==> src/rtl/txn_rel_pkg.sv <==
// Shared types for the transaction relation tracker: command/event/error
// encodings, FSM states and the event record carried to the trace logger.
package txn_rel_pkg;

    // Upper bounds for the record fields; the tracker stores only the
    // configured SW / ID_W slices in its FIFO.
    localparam int SW_MAX = 8;
    localparam int ID_MAX = 32;

    localparam logic [ID_MAX-1:0] NULL_ID = '0;

    typedef enum logic [1:0] {
        OP_ILL   = 2'b00,
        OP_BEGIN = 2'b01,
        OP_END   = 2'b10,
        OP_FLUSH = 2'b11
    } cmd_op_e;

    typedef enum logic [1:0] {
        EV_NONE  = 2'b00,
        EV_BEGIN = 2'b01,
        EV_END   = 2'b10,
        EV_REL   = 2'b11
    } ev_kind_e;

    typedef enum logic [1:0] {
        ERR_NONE       = 2'd0,
        ERR_END_CLOSED = 2'd1,
        ERR_BAD_PARENT = 2'd2,
        ERR_BAD_OP     = 2'd3
    } err_code_e;

    typedef enum logic [2:0] {
        ST_IDLE,
        ST_CLOSE_PREV,
        ST_OPEN,
        ST_RELATE,
        ST_CLOSE,
        ST_FLUSH
    } state_e;

    typedef struct packed {
        ev_kind_e            kind;
        logic [SW_MAX-1:0]   stream;
        logic [ID_MAX-1:0]   id;
        logic [ID_MAX-1:0]   aux;
    } ev_rec_t;

endpackage

==> src/rtl/txn_rel_fifo.sv <==
// Synchronous FIFO with a registered head: dout always shows the oldest
// entry (or zero when empty) and only changes on a clock edge.
module txn_rel_fifo #(
    parameter int WIDTH = 8,
    parameter int DEPTH = 8
) (
    input  logic             clk,
    input  logic             rst_n,
    input  logic             push,
    input  logic [WIDTH-1:0] din,
    input  logic             pop,
    output logic             full,
    output logic             empty,
    output logic [WIDTH-1:0] dout
);

    localparam int AW = $clog2(DEPTH);

    logic [DEPTH-1:0][WIDTH-1:0] mem;
    logic [AW-1:0]               wr_ptr, rd_ptr, rd_ptr_n;
    logic [AW:0]                 count, count_pop;
    logic                        do_push, do_pop;

    assign full      = (count == (AW+1)'(DEPTH));
    assign empty     = (count == '0);
    // A full FIFO refuses a push even if the head is popped this cycle.
    assign do_push   = push && !full;
    assign do_pop    = pop && !empty;
    assign rd_ptr_n  = do_pop ? rd_ptr + AW'(1) : rd_ptr;
    assign count_pop = count - (AW+1)'(do_pop);

    // Storage array; contents are don't-care until written.
    always_ff @(posedge clk) begin
        if (do_push) mem[wr_ptr] <= din;
    end

    // Pointers, occupancy and the registered head entry.
    always_ff @(posedge clk or negedge rst_n) begin
        if (!rst_n) begin
            wr_ptr <= '0;
            rd_ptr <= '0;
            count  <= '0;
            dout   <= '0;
        end else begin
            if (do_push) wr_ptr <= wr_ptr + AW'(1);
            rd_ptr <= rd_ptr_n;
            count  <= count_pop + (AW+1)'(do_push);
            if (count_pop == '0) dout <= do_push ? din : '0;
            else                 dout <= mem[rd_ptr_n];
        end
    end

endmodule

==> src/rtl/txn_relation_tracker.sv <==
// Per-stream open-transaction tracker. Allocates non-zero IDs, auto-closes
// a stream's previous transaction on BEGIN, records parent relations and
// emits ordered BEGIN/END/REL records through a FIFO to the trace logger.
module txn_relation_tracker
    import txn_rel_pkg::*;
#(
    parameter int NUM_STREAMS = 5,
    parameter int ID_W        = 16,
    parameter int FIFO_DEPTH  = 8,
    localparam int SW = $clog2((NUM_STREAMS > 1) ? NUM_STREAMS : 2)
) (
    input  logic                   clk,
    input  logic                   rst_n,
    input  logic                   cmd_valid,
    output logic                   cmd_ready,
    input  logic [1:0]             cmd_op,
    input  logic [SW-1:0]          cmd_stream,
    input  logic                   cmd_rel_en,
    input  logic [SW-1:0]          cmd_parent,
    output logic                   ev_valid,
    input  logic                   ev_ready,
    output logic [1:0]             ev_kind,
    output logic [SW-1:0]          ev_stream,
    output logic [ID_W-1:0]        ev_id,
    output logic [ID_W-1:0]        ev_aux,
    output logic [NUM_STREAMS-1:0] open_mask,
    output logic                   err_valid,
    output logic [1:0]             err_code
);

    localparam int EW = 2 + SW + 2*ID_W;

    state_e                             state;
    logic [NUM_STREAMS-1:0]             open_q;
    logic [NUM_STREAMS-1:0][ID_W-1:0]   cur_id;
    logic [ID_W-1:0]                    id_ctr;
    logic [SW-1:0]                      lat_stream, lat_parent;
    logic                               lat_rel, lat_bad;
    logic                               err_q;
    logic [1:0]                         err_code_q;

    logic                               push, full, empty, pop;
    ev_rec_t                            rec;
    logic [EW-1:0]                      push_data, pop_data;
    logic                               stream_ok, rel_ok, bad_rel_now;
    logic                               flush_any;
    logic [SW-1:0]                      flush_idx;
    logic [NUM_STREAMS-1:0]             flush_rest;

    assign stream_ok = ({1'b0, cmd_stream} < (SW+1)'(NUM_STREAMS));
    // Relation is judged against the open set as seen at acceptance.
    assign rel_ok    = ({1'b0, cmd_parent} < (SW+1)'(NUM_STREAMS)) &&
                       open_q[cmd_parent] && (cmd_parent != cmd_stream);

    // Lowest-index open stream: the next one a FLUSH closes.
    always_comb begin
        flush_any = 1'b0;
        flush_idx = '0;
        for (int i = NUM_STREAMS-1; i >= 0; i--) begin
            if (open_q[i]) begin
                flush_any = 1'b1;
                flush_idx = SW'(i);
            end
        end
    end
    assign flush_rest = open_q & ~(NUM_STREAMS'(1) << flush_idx);

    // Event record for the current emitting state; pushes wait while full.
    always_comb begin
        push = 1'b0;
        rec  = '0;
        case (state)
            ST_CLOSE_PREV, ST_CLOSE: begin
                push       = !full;
                rec.kind   = EV_END;
                rec.stream = SW_MAX'(lat_stream);
                rec.id     = ID_MAX'(cur_id[lat_stream]);
            end
            ST_OPEN: begin
                push       = !full;
                rec.kind   = EV_BEGIN;
                rec.stream = SW_MAX'(lat_stream);
                rec.id     = ID_MAX'(id_ctr);
            end
            ST_RELATE: begin
                push       = !full;
                rec.kind   = EV_REL;
                rec.stream = SW_MAX'(lat_stream);
                rec.id     = ID_MAX'(cur_id[lat_stream]);
                rec.aux    = ID_MAX'(cur_id[lat_parent]);
            end
            ST_FLUSH: begin
                push       = flush_any && !full;
                rec.kind   = EV_END;
                rec.stream = SW_MAX'(flush_idx);
                rec.id     = ID_MAX'(cur_id[flush_idx]);
            end
            default: ;
        endcase
    end

    assign push_data = {rec.kind, rec.stream[SW-1:0], rec.id[ID_W-1:0], rec.aux[ID_W-1:0]};

    txn_rel_fifo #(.WIDTH(EW), .DEPTH(FIFO_DEPTH)) u_fifo (
        .clk   (clk),
        .rst_n (rst_n),
        .push  (push),
        .din   (push_data),
        .pop   (pop),
        .full  (full),
        .empty (empty),
        .dout  (pop_data)
    );

    assign ev_valid = !empty;
    assign pop      = ev_valid && ev_ready;
    assign {ev_kind, ev_stream, ev_id, ev_aux} = pop_data;

    assign cmd_ready   = (state == ST_IDLE);
    assign open_mask   = open_q;
    // Bad-parent error is tied to the cycle the BEGIN record actually goes out.
    assign bad_rel_now = (state == ST_OPEN) && push && lat_bad;
    assign err_valid   = err_q | bad_rel_now;
    assign err_code    = err_q ? err_code_q : (bad_rel_now ? ERR_BAD_PARENT : ERR_NONE);

    // Command FSM plus per-stream open/ID bookkeeping and the ID allocator.
    always_ff @(posedge clk or negedge rst_n) begin
        if (!rst_n) begin
            state      <= ST_IDLE;
            open_q     <= '0;
            cur_id     <= '0;
            id_ctr     <= ID_W'(1);
            lat_stream <= '0;
            lat_parent <= '0;
            lat_rel    <= 1'b0;
            lat_bad    <= 1'b0;
            err_q      <= 1'b0;
            err_code_q <= ERR_NONE;
        end else begin
            err_q      <= 1'b0;
            err_code_q <= ERR_NONE;
            case (state)
                ST_IDLE: if (cmd_valid) begin
                    lat_stream <= cmd_stream;
                    lat_parent <= cmd_parent;
                    lat_rel    <= cmd_rel_en && rel_ok;
                    lat_bad    <= cmd_rel_en && !rel_ok;
                    if (cmd_op == OP_FLUSH) begin
                        state <= ST_FLUSH;
                    end else if (cmd_op == OP_ILL || !stream_ok) begin
                        err_q      <= 1'b1;
                        err_code_q <= ERR_BAD_OP;
                    end else if (cmd_op == OP_BEGIN) begin
                        state <= open_q[cmd_stream] ? ST_CLOSE_PREV : ST_OPEN;
                    end else if (open_q[cmd_stream]) begin
                        state <= ST_CLOSE;
                    end else begin
                        err_q      <= 1'b1;
                        err_code_q <= ERR_END_CLOSED;
                    end
                end
                ST_CLOSE_PREV: if (!full) begin
                    open_q[lat_stream] <= 1'b0;
                    state              <= ST_OPEN;
                end
                ST_OPEN: if (!full) begin
                    open_q[lat_stream] <= 1'b1;
                    cur_id[lat_stream] <= id_ctr;
                    id_ctr             <= (id_ctr == '1) ? ID_W'(1) : id_ctr + ID_W'(1);
                    state              <= lat_rel ? ST_RELATE : ST_IDLE;
                end
                ST_RELATE: if (!full) state <= ST_IDLE;
                ST_CLOSE: if (!full) begin
                    open_q[lat_stream] <= 1'b0;
                    state              <= ST_IDLE;
                end
                ST_FLUSH: begin
                    if (!flush_any) begin
                        state <= ST_IDLE;
                    end else if (!full) begin
                        open_q[flush_idx] <= 1'b0;
                        if (flush_rest == '0) state <= ST_IDLE;
                    end
                end
                default: state <= ST_IDLE;
            endcase
        end
    end

endmodule

==> config.mk <==
export PLATFORM = asap7
export DESIGN_NAME = txn_relation_tracker
export DESIGN_NICKNAME = d
export VERILOG_FILES = /design/src/rtl/txn_rel_pkg.sv /design/src/rtl/txn_rel_fifo.sv /design/src/rtl/txn_relation_tracker.sv
export SDC_FILE = /design/constraint.sdc
export NUM_CORES = 1
export LEC_CHECK = 0
export ABC_CLOCK_PERIOD_IN_PS = 660
export BUFFER_PORTS_ARGS = -buffer_cell BUFx3_ASAP7_75t_R
export CAP_MARGIN = 10
export CELL_PAD_IN_SITES_DETAIL_PLACEMENT = 0
export CELL_PAD_IN_SITES_GLOBAL_PLACEMENT = 1
export CORE_MARGIN = 1
export CORE_UTILIZATION = 50
export CORNER = BC
export CTS_CLUSTER_DIAMETER = 15
export CTS_CLUSTER_SIZE = 12
export DETAILED_ROUTE_END_ITERATION = 12
export GPL_TIMING_DRIVEN = 0
export PLACE_DENSITY_LB_ADDON = 0.12
export SETUP_SLACK_MARGIN = 50.0
export SYNTH_ARGS = -nofsm -noshare
export SYNTH_HDL_FRONTEND = slang
export SYNTH_SLANG_ARGS = --single-unit
==> constraint.sdc <==
# times in ps, capacitances in fF
create_clock -name clk -period 660 [get_ports clk]
set_clock_uncertainty 15 [all_clocks]
set_input_delay 132 -clock clk [delete_from_list [all_inputs] [get_ports clk]]
set_output_delay 132 -clock clk [all_outputs]
set_load 3 [all_outputs]
Word-level counts from Yosys, hierarchy flattened

Cells that the tools add are included.

$add $sub $neg: 5
Magnitude comparators: 12
Eq/ne operators: 21
Shift-type cells: 1
Multiplexer cells: 72
Bitwise gates (word level): 9
Reduce and logical (&&, ||, !) cells: 31

Operator list:

| kind                    | count |
|---|---|
| $bwmux W296             | 1 |
| $pmux W42 S4            | 1 |
| $mux W37                | 4 |
| $bmux W16 S3            | 3 |
| $bmux W37 S3            | 1 |
| $demux W37 S3           | 1 |
| $mux W16                | 6 |
| $bwmux W80              | 1 |
| $mux W3                 | 17 |
| $demux W16 S3           | 1 |
| $lt A3 B4 Y1 const B    | 7 |
| $mux W5                 | 4 |
| $mux W1                 | 17 |
| $add A16 B1 Y16 const B | 1 |
| $eq A16 B16 Y1 const B  | 1 |
| $mux W2                 | 8 |
| $and A5 B5 Y5           | 3 |
| $not A5 Y5              | 3 |
| $pmux W3 S5             | 1 |
| $pmux W5 S3             | 1 |
| $ne A2 B2 Y1 const B    | 7 |
| $logic_and A1 B1 Y1     | 13 |
| $ge A3 B1 Y1 const B    | 3 |
| $ne A3 B3 Y1 const B    | 3 |
| other kinds (31)        | 43 |

Register bits after elaboration: 458
Input bits: 13
Word-level logic and storage cells: 177

Depth between registers and ports, before layout

Gate-level depths: netlist of run 1.

Word-level depth: 14
Depth in mapped cells: 11
Depth with buffers taken out: 7

Cells and area by module

A second synthesis of run 1 with hierarchy kept.

Cell total of the unflattened synthesis: 2710
Area, all modules: 360.461 sq um

By module, submodules not included:

| module               | instances | cells each | area an instance (sq um) | sequential area each (sq um) |
|---|---|---|---|---|
| txn_rel_fifo         | 1         | 1832       | 242.699                  | 104.130 |
| txn_relation_tracker | 1         | 878        | 117.763                  | 43.215 |

Least setup slack after synthesis of run 1

OpenSTA, ideal clock, no wires.

Path type: input to register
Start point: input port ev_ready
End point: register u_fifo.dout[6]
Library setup time: 15.0 ps
Arrival: 292.1 ps
Data required time: 630.0 ps
Setup slack: 337.9 ps
Stages: 8
Buffers on the path: 2
Cell sequence: INVx1 -> OR3x2 -> XNOR2x1 -> AND2x2 -> BUFx3 -> BUFx3 -> AOI22x1 -> AO32x1

Word-level cells in the longest chain between the ends: 6
Elaborated cells between the ends (all ways): 8
Classes of those cells: 1 x add/sub; 4 x mux; 3 x reduce/logical

Ends and longest elaborated chain:

| what                                                                  | line                        | source |
|---|---|---|
| from (decl)                                                           | txn_relation_tracker.sv:21  | `input logic ev_ready,` |
| $logic_and A1 B1 Y1 *                                                 | txn_relation_tracker.sv:116 | `assign pop = ev_valid && ev_ready;` |
| $logic_and A1 B1 Y1 *                                                 | txn_rel_fifo.sv:28          | `assign do_pop = pop && !empty;` |
| parallel branches: the longest is 3 deep, another holds $sub A4 B1 Y4 | -                           |  |
| $mux W37 *                                                            | txn_rel_fifo.sv:48          | `if (count_pop == '0) dout <= do_push ? din : '0;` |
| to (signal assigned)                                                  | txn_rel_fifo.sv:48          |  |
| to (signal assigned)                                                  | txn_rel_fifo.sv:49          | `else dout <= mem[rd_ptr_n];` |
| to (decl)                                                             | txn_rel_fifo.sv:14          | `output logic [WIDTH-1:0] dout` |

Every way passes the cells marked *. The select of a mux whose other input is x is not followed.
A chain may end at the register's enable or synchronous reset.

Worst setup path in the final report of run 1

Start point: register state[0]
End point: output port err_code[1]

Word-level cells in the longest chain between the ends: 7
Elaborated cells between the ends (all ways): 11
Classes of those cells: 5 x eq/ne; 3 x mux; 3 x reduce/logical

Ends and longest elaborated chain:

| what                                       | line                                                    | source |
|---|---|---|
| from (decl)                                | txn_relation_tracker.sv:33                              | `state_e state;` |
| from (signal assigned)                     | txn_relation_tracker.sv:154                             | `state <= open_q[cmd_stream] ? ST_CLOSE_PREV : ST_OPEN;` |
| from (signal assigned)                     | txn_relation_tracker.sv:170                             | `state <= lat_rel ? ST_RELATE : ST_IDLE;` |
| $eq A3 B2 Y1, or another cell as far along | txn_relation_tracker.sv:72, txn_relation_tracker.sv:122 |  |
| $reduce_or A4 Y1 (no line)                 | -                                                       |  |
| $pmux W1 S2                                | txn_relation_tracker.sv:72                              | `case (state)` |
| $logic_and A1 B1 Y1 * (2 in series)        | txn_relation_tracker.sv:122                             | `assign bad_rel_now = (state == ST_OPEN) && push && lat_bad;` |
| $mux W2 * (2 in series)                    | txn_relation_tracker.sv:124                             | `assign err_code = err_q ? err_code_q : (bad_rel_now ? ERR_BAD_PARENT : ERR_NONE);` |
| to (decl)                                  | txn_relation_tracker.sv:28                              | `output logic [1:0] err_code` |

Mark *: on every way between the ends. The rest lies on a longest branch, timed or not.

==> impl_metrics.toml, run 1 <==
[placed_design]
postPlaceCellArea_sq_um = 366
dp.final_hpwl_um = 6880
place.gp.congestion = 0.628
place_ws_ps = 287
port_buffers = 57

[final_layout]
fillCellCount = 3558
syn_to_final_growth_pct = 10.3
layout.nets = 2790
stdcell_area_sq_um = 382
insertedDiodeCount = 0
drive_gt1_share_pct = 30.6

[logic_synthesis]
synth_comb_area_leader = "compound AO/OA/AOI/OAI gates"
netlist.area_leader.share_pct = 24.9
synth_ff_type = "DFFHQNx1"
ys_top_cells_by_area = "DFFHQNx1 25%, DFFASRHQNx1 18%, OA21x2 10%"
synth_cell_types = 41
synth_top_cell_by_area = "DFFHQNx1"
ys_warn_count = 1
yosys.area_share.simple_pct = 20.5
synth.avg_cell_area_sq_um = 0.138
synth_fa_ha_area_share_pct = 0.0758
synth-seq-area-share_pct = 42.6
syn_inst = 2512
async_flop_share_pct = 35.2
synth_xor_area_share_pct = 1.07
netlist_area_sq_um = 346
ys_seq_elements = 457
synth-compound-area-share_pct = 27.9

[sta]
worst_pin_slew_ps = 166
finalCritPeriodShare_pct = 62.9
hold_viol = 0
slew_violations = 0
hold_ws_ps = 23.1
relSlewSlack_pct = 48.0
setup_ws_ps = 245
finalSetupViolations = 0
layout_min_cycle_time_ps = 415
tns_ps = 0
clock.fmax_mhz = 2410
rsz0062_at_grt = "no"

[die]
dieArea_sq_um = 802
dieHeight_um = 28.3
ioPinCount = 60
start_util_pct = 50.4
die_x_um = 28.3
core-area_sq_um = 687
num_rows = 97

[cts]
cts_buffers = 44
clk_pin_slew_ps = 10
htree_levels = 2
clkLatencyLatePin_ps = 76
tritoncts = "built"
cts_root_buf = "BUFx8"
cts_sinks = 457
postCtsSetupRepairBufs = 0
post_cts_resized = 0
clockBufferDepth = 3
cts_hold_buf = 0

[drt]
wirelength_um = 9340
wl_m4_um = 791
vias = 25120
wl_per_cell_um = 3.06
drc_errors = 0
wl_m2_um = 3510
drtPass1Iterations = 5
ant_nets = 0
first_iter_violations = 544
viasPerCell = 8.24
wl_m3_um = 4790

[setup_path]
slowest_delay_ps = 38
cp_max_fo = 10
cp.arrival_ps = 268
endpoint_kind = "output port"
cp_num_cells = 8
crit_chain = "BUFx3 -> INVx2 -> OR3x1 -> BUFx3 -> OR2x2 -> OAI21x1 -> OA21x2 -> BUFx3"
critPathLaunchType = "flip-flop"
critPathKind = "reg2out"
crit_top_cell = "BUFx3"
crit_slowest_cell = "DFFASRHQNx1"
crit_family = "buffers and inverters"
crit_required_ps = 513
r2r_cells = 8
cp_num_buf_inv = 4

[grt]
gr-usage-all-layers_pct = 13.7
grt_max_degree = 74
grt_overflow = 0
grt_pass1_vias = 22108
grt_pass1_wl_um = 13500

[status]
outcome = "complete, no violations"

[worst_hold_path]
min_path_type = "reg2reg"
hold_depth = 1

[pwr]
p_leak_nw = 223
ir_worst_vdd_v = 0.00595
power_density_mw_per_mm2 = 18300

[job]
max-cap-violations = 0
## registers in the layout, summed over array words and instances (netlist names), 4 cells and up
| register | flops |
|---|---|
| id_ctr | 16 |
| u_fifo.count | 4 |
| u_fifo.dout | 37 |
| u_fifo.mem | 296 |
| open_mask | 5 |
| cur_id | 80 |
## Yosys cell counts (2+ instances only)
cell type / count
XNOR2x2: 17
BUFx12f: 9
AND2x2: 24
BUFx6f: 14
OR4x1: 15
DFFHQNx1: 296
AO32x1: 37
XOR2x2: 5
OA211x2: 47
MAJx2: 2
OR2x2: 21
DFFASRHQNx1: 161
NAND2x1: 365
AOI22x1: 39
OR3x1: 76
INVx1: 139
AO221x1: 30
AND5x1: 3
AOI211x1: 78
NOR2x1: 104
OAI21x1: 13
AND3x1: 189
INVx2: 5
AND4x1: 4
OA31x2: 8
OA33x2: 2
AO21x1: 199
BUFx3: 40
AO222x2: 2
BUFx2: 160
OA21x2: 344
OAI22x1: 23
OA22x2: 3
AOI21x1: 12
OA222x2: 8
BUFx4f: 13
## power by group
part | leakage [nW] | total [mW] | internal [mW] | switching [mW]
Combinational | 145 | 3.57 | 1.77 | 1.80
Clock | 15.1 | 1.06 | 0.633 | 0.428
Sequential | 62.6 | 2.36 | 1.93 | 0.428
Total | 223 | 6.99 | 4.34 | 2.66
## kinds of logic (layout without fill, tap and decap cells)
kind of cell / Yosys count / in the layout
AO/OA/AOI/OAI: 845 / 845
XOR/XNOR: 23 / 23
adder cells (fa/ha/maj): 2 / 2
buffers and inverters: 380 / 512
flip-flops: 457 / 457
other: 1 / 161
AND/OR/NAND/NOR: 804 / 804
## metal layers
layer,vias to the layer above,global-route usage (%),share of wire (%)
M7,-,0,0
M6,0,0,0
M5,0,2.31,2.6
M4,175,2.10,8.5
M3,1521,29.9,51
M2,14345,32.1,38
M1,9079,-,-
## cell type report
type / instances / area, sq um / area share, %
multi-input combinational: 1674 / 171 / 44.9
sequential: 457 / 147 / 38.6
buffer: 236 / 21.1 / 5.52
clock buffer: 70 / 15.3 / 4.01
tap: 243 / 7.09 / 1.86
tie: 161 / 7.04 / 1.84
inverter: 144 / 6.37 / 1.67
timing repair buffer: 59 / 5.64 / 1.48
clock inverter: 3 / 0.671 / 0.176
## placed cells by master (no fill, tap or decap), drive strengths merged, types with 104 or more instances in the layout
cell,count
NAND2,365
DFFASRHQN,161
OA21,344
INV,146
TIEHI,161
NOR2,104
AND3,189
BUF,365
AO21,199
DFFHQN,296
## metrics by stage
stage                     std cells  util, %  total power [mW]
after floorplan                2672        -              5.34
after global placement         2972     53.1              5.89
after detailed placement       2974     53.2              5.92
after CTS                      3047     55.6              6.97
after global routing           3047     55.6              7.18
final                          3047     55.6              6.99
## worst paths after layout
| kind | from | end | slack, ps |
|---|---|---|---|
| min | id_ctr[15]$_DFFE_PN0P_ | id_ctr[0]$_DFFE_PN1P_ | 23 |
| max reg2reg | open_mask[2]$_DFFE_PN0P_ | u_fifo.dout[0]$_DFF_PN0_ | 334 |
| min reg2reg | id_ctr[15]$_DFFE_PN0P_ | id_ctr[0]$_DFFE_PN1P_ | 23 |
| min in group asynchronous | rst_n | u_fifo.dout[10]$_DFF_PN0_ | 51 |
| max | state[0]$_DFFE_PN0P_ | err_code[1] | 245 |
| max in group asynchronous | rst_n | id_ctr[10]$_DFFE_PN0P_ | 438 |
Note: power is estimated with default switching activity, not from simulation.
==> run 2, diff against run 1 <==
--- a/config.mk
+++ b/config.mk
@@ -5,13 +5,13 @@
 export SDC_FILE = /design/constraint.sdc
 export NUM_CORES = 1
 export LEC_CHECK = 0
-export ABC_CLOCK_PERIOD_IN_PS = 660
+export ABC_CLOCK_PERIOD_IN_PS = 340
 export BUFFER_PORTS_ARGS = -buffer_cell BUFx3_ASAP7_75t_R
 export CAP_MARGIN = 10
 export CELL_PAD_IN_SITES_DETAIL_PLACEMENT = 0
 export CELL_PAD_IN_SITES_GLOBAL_PLACEMENT = 1
 export CORE_MARGIN = 1
-export CORE_UTILIZATION = 50
+export CORE_UTILIZATION = 46
 export CORNER = BC
 export CTS_CLUSTER_DIAMETER = 15
 export CTS_CLUSTER_SIZE = 12
==> constraint.sdc (replaced) <==
# times in ps, capacitances in fF
create_clock -name clk -period 340 [get_ports clk]
set_clock_uncertainty 15 [all_clocks]
set_input_delay 68 -clock clk [delete_from_list [all_inputs] [get_ports clk]]
set_output_delay 68 -clock clk [all_outputs]
set_load 3 [all_outputs]
==> impl_metrics.toml, run 2 (synthesized netlist as in run 1, its figures left out) <==
[sta]
tns_ps = 0
hold_viol = 0
finalCritPeriodShare_pct = 93.1
finalSetupViolations = 0
rsz0062_at_grt = "yes"
layout_min_cycle_time_ps = 317
slew_violations = 0
setup_ws_ps = 23.3
worst_pin_slew_ps = 163
clock.fmax_mhz = 3160
relSlewSlack_pct = 49.2

[worst_hold_path]
min_path_type = "in2reg"

[drt]
drtPass1Iterations = 4
ant_nets = 0
wl_m3_um = 5230
wl_m4_um = 742
viasPerCell = 8.11
wirelength_um = 9950
wl_per_cell_um = 3.14
first_iter_violations = 540
drc_errors = 0
wl_m2_um = 3770
vias = 25705

[pwr]
switching_share_pct = 37.2
total_power_mw = 14.6
p_leak_nw = 253
switchingPower_mw = 5.43
combPwrFrac_pct = 54.2
power_frac_seq_pct = 31.4
pwr-share-clk_pct = 14.4
power_density_mw_per_mm2 = 36200
ir_worst_vdd_v = 0.0206
p_int_mw = 9.17

[grt]
grt_overflow = 0
grt_max_degree = 72
gr-usage-all-layers_pct = 13.4
grt_pass1_wl_um = 14200
grt_pass1_vias = 22565

[die]
dieHeight_um = 29.4
num_rows = 101
core-area_sq_um = 747
die_x_um = 29.4
dieArea_sq_um = 866
ioPinCount = 60
start_util_pct = 46.4

[final_layout]
fillCellCount = 3886
layout.nets = 2899
stdcell_area_sq_um = 404
utilization_pct = 54.1
largest-register = "u_fifo.mem"
final_common_cell = "NAND2x1"
syn_to_final_growth_pct = 16.7
reg.largest.list = "u_fifo.mem: 296 flops, cur_id: 80 flops, u_fifo.dout: 37 flops"
mostFrequentLayoutCells = "363 x NAND2x1, 344 x OA21x2, 296 x DFFHQNx1"
drive_gt1_share_pct = 33.6
insertedDiodeCount = 0
largest_reg_flops = 296

[placed_design]
dp.final_hpwl_um = 7020
postPlaceCellArea_sq_um = 366
place.gp.congestion = 0.621
port_buffers = 57
place_ws_ps = 25.4

[cts]
cts_root_buf = "BUFx8"
cts_sinks = 457
tritoncts = "built"
clkLatencyLatePin_ps = 77
clockBufferDepth = 3
cts_buffers = 44
clk_pin_slew_ps = 10
htree_levels = 2

[job]
max-cap-violations = 0

[setup_path]
cp.arrival_ps = 234
endpoint_kind = "output port"
cp_max_fo = 2
crit_required_ps = 257
critPathKind = "reg2out"
critPathLaunchType = "flip-flop"

[status]
outcome = "complete, no violations"
## run 2: stage by stage
step                      hold slack, ps  std cells
after global placement              22.3       2982
after floorplan                     21.8       2672
final                               5.34       3168
after detailed placement            23.0       2984
after CTS                          0.118       3135
after global routing                1.10       3168
## run 2: worst paths after layout
kind	from	endpoint	slack, ps	depth (start not counted)
worst min-delay path	cmd_op[1]	state[2]$_DFFE_PN0P_	5	4
max in group asynchronous	rst_n	cur_id[33]$_DFFE_PN0P_	167	5
worst min register to register	id_ctr[15]$_DFFE_PN0P_	id_ctr[0]$_DFFE_PN1P_	23	1
worst max-delay path	state[0]$_DFFE_PN0P_	err_code[1]	23	8
min in group asynchronous	rst_n	u_fifo.dout[15]$_DFF_PN0_	14	3
worst max register to register	u_fifo.count[0]$_DFF_PN0_	u_fifo.dout[34]$_DFF_PN0_	27	13
## run 2: per-layer routing
layer | vias to the layer above | share of wire, % | GRT usage [%]
M1 | 9300 | - | -
M2 | 14786 | 38 | 30.7
M3 | 1436 | 53 | 29.6
M4 | 181 | 7.5 | 2.18
M5 | 2 | 2.1 | 2.16
M6 | 0 | 0 | 0
M7 | - | 0 | 0
## run 2: power by group through the flow
stage | logic [mW] | clock network (mW) | registers, mW
finish | 7.92 | 2.10 | 4.58
floorplan | 5.86 | 0 | 4.52
detailed placement | 6.89 | 0 | 4.62
CTS | 7.67 | 2.11 | 4.57
global route | 8.17 | 2.18 | 4.63
global placement | 6.85 | 0 | 4.62
## run 2: area by class of cell
cell class	count	area, sq um	share of cell area [%]
multi-input combinational	1675	172	42.6
sequential	457	147	36.5
buffer	236	29.1	7.20
timing repair buffer	167	18.2	4.50
clock buffer	71	15.4	3.81
tap	253	7.38	1.83
tie	161	7.04	1.74
inverter	144	6.46	1.60
clock inverter	4	0.991	0.245
## run 2: worst max-delay path, cell delays in order (launching register included)
cell         delay [ps]
DFFASRHQNx1          42
BUFx6f               15
INVx5                 4
OR3x1                20
BUFx6f               14
OR2x6                18
OAI21x1              10
OA21x2               18
BUFx6f               12
## run 2: repair_timing
item / in CTS / in global routing
gates cloned: 13 / 7
gates resized for setup: 216 / 98
hold buffers: 14 / 1
endpoints found under the setup margin: 249 / 301
hold endpoints to repair: 46 / 3
pin swaps: 35 / 39
setup buffers: 49 / 25
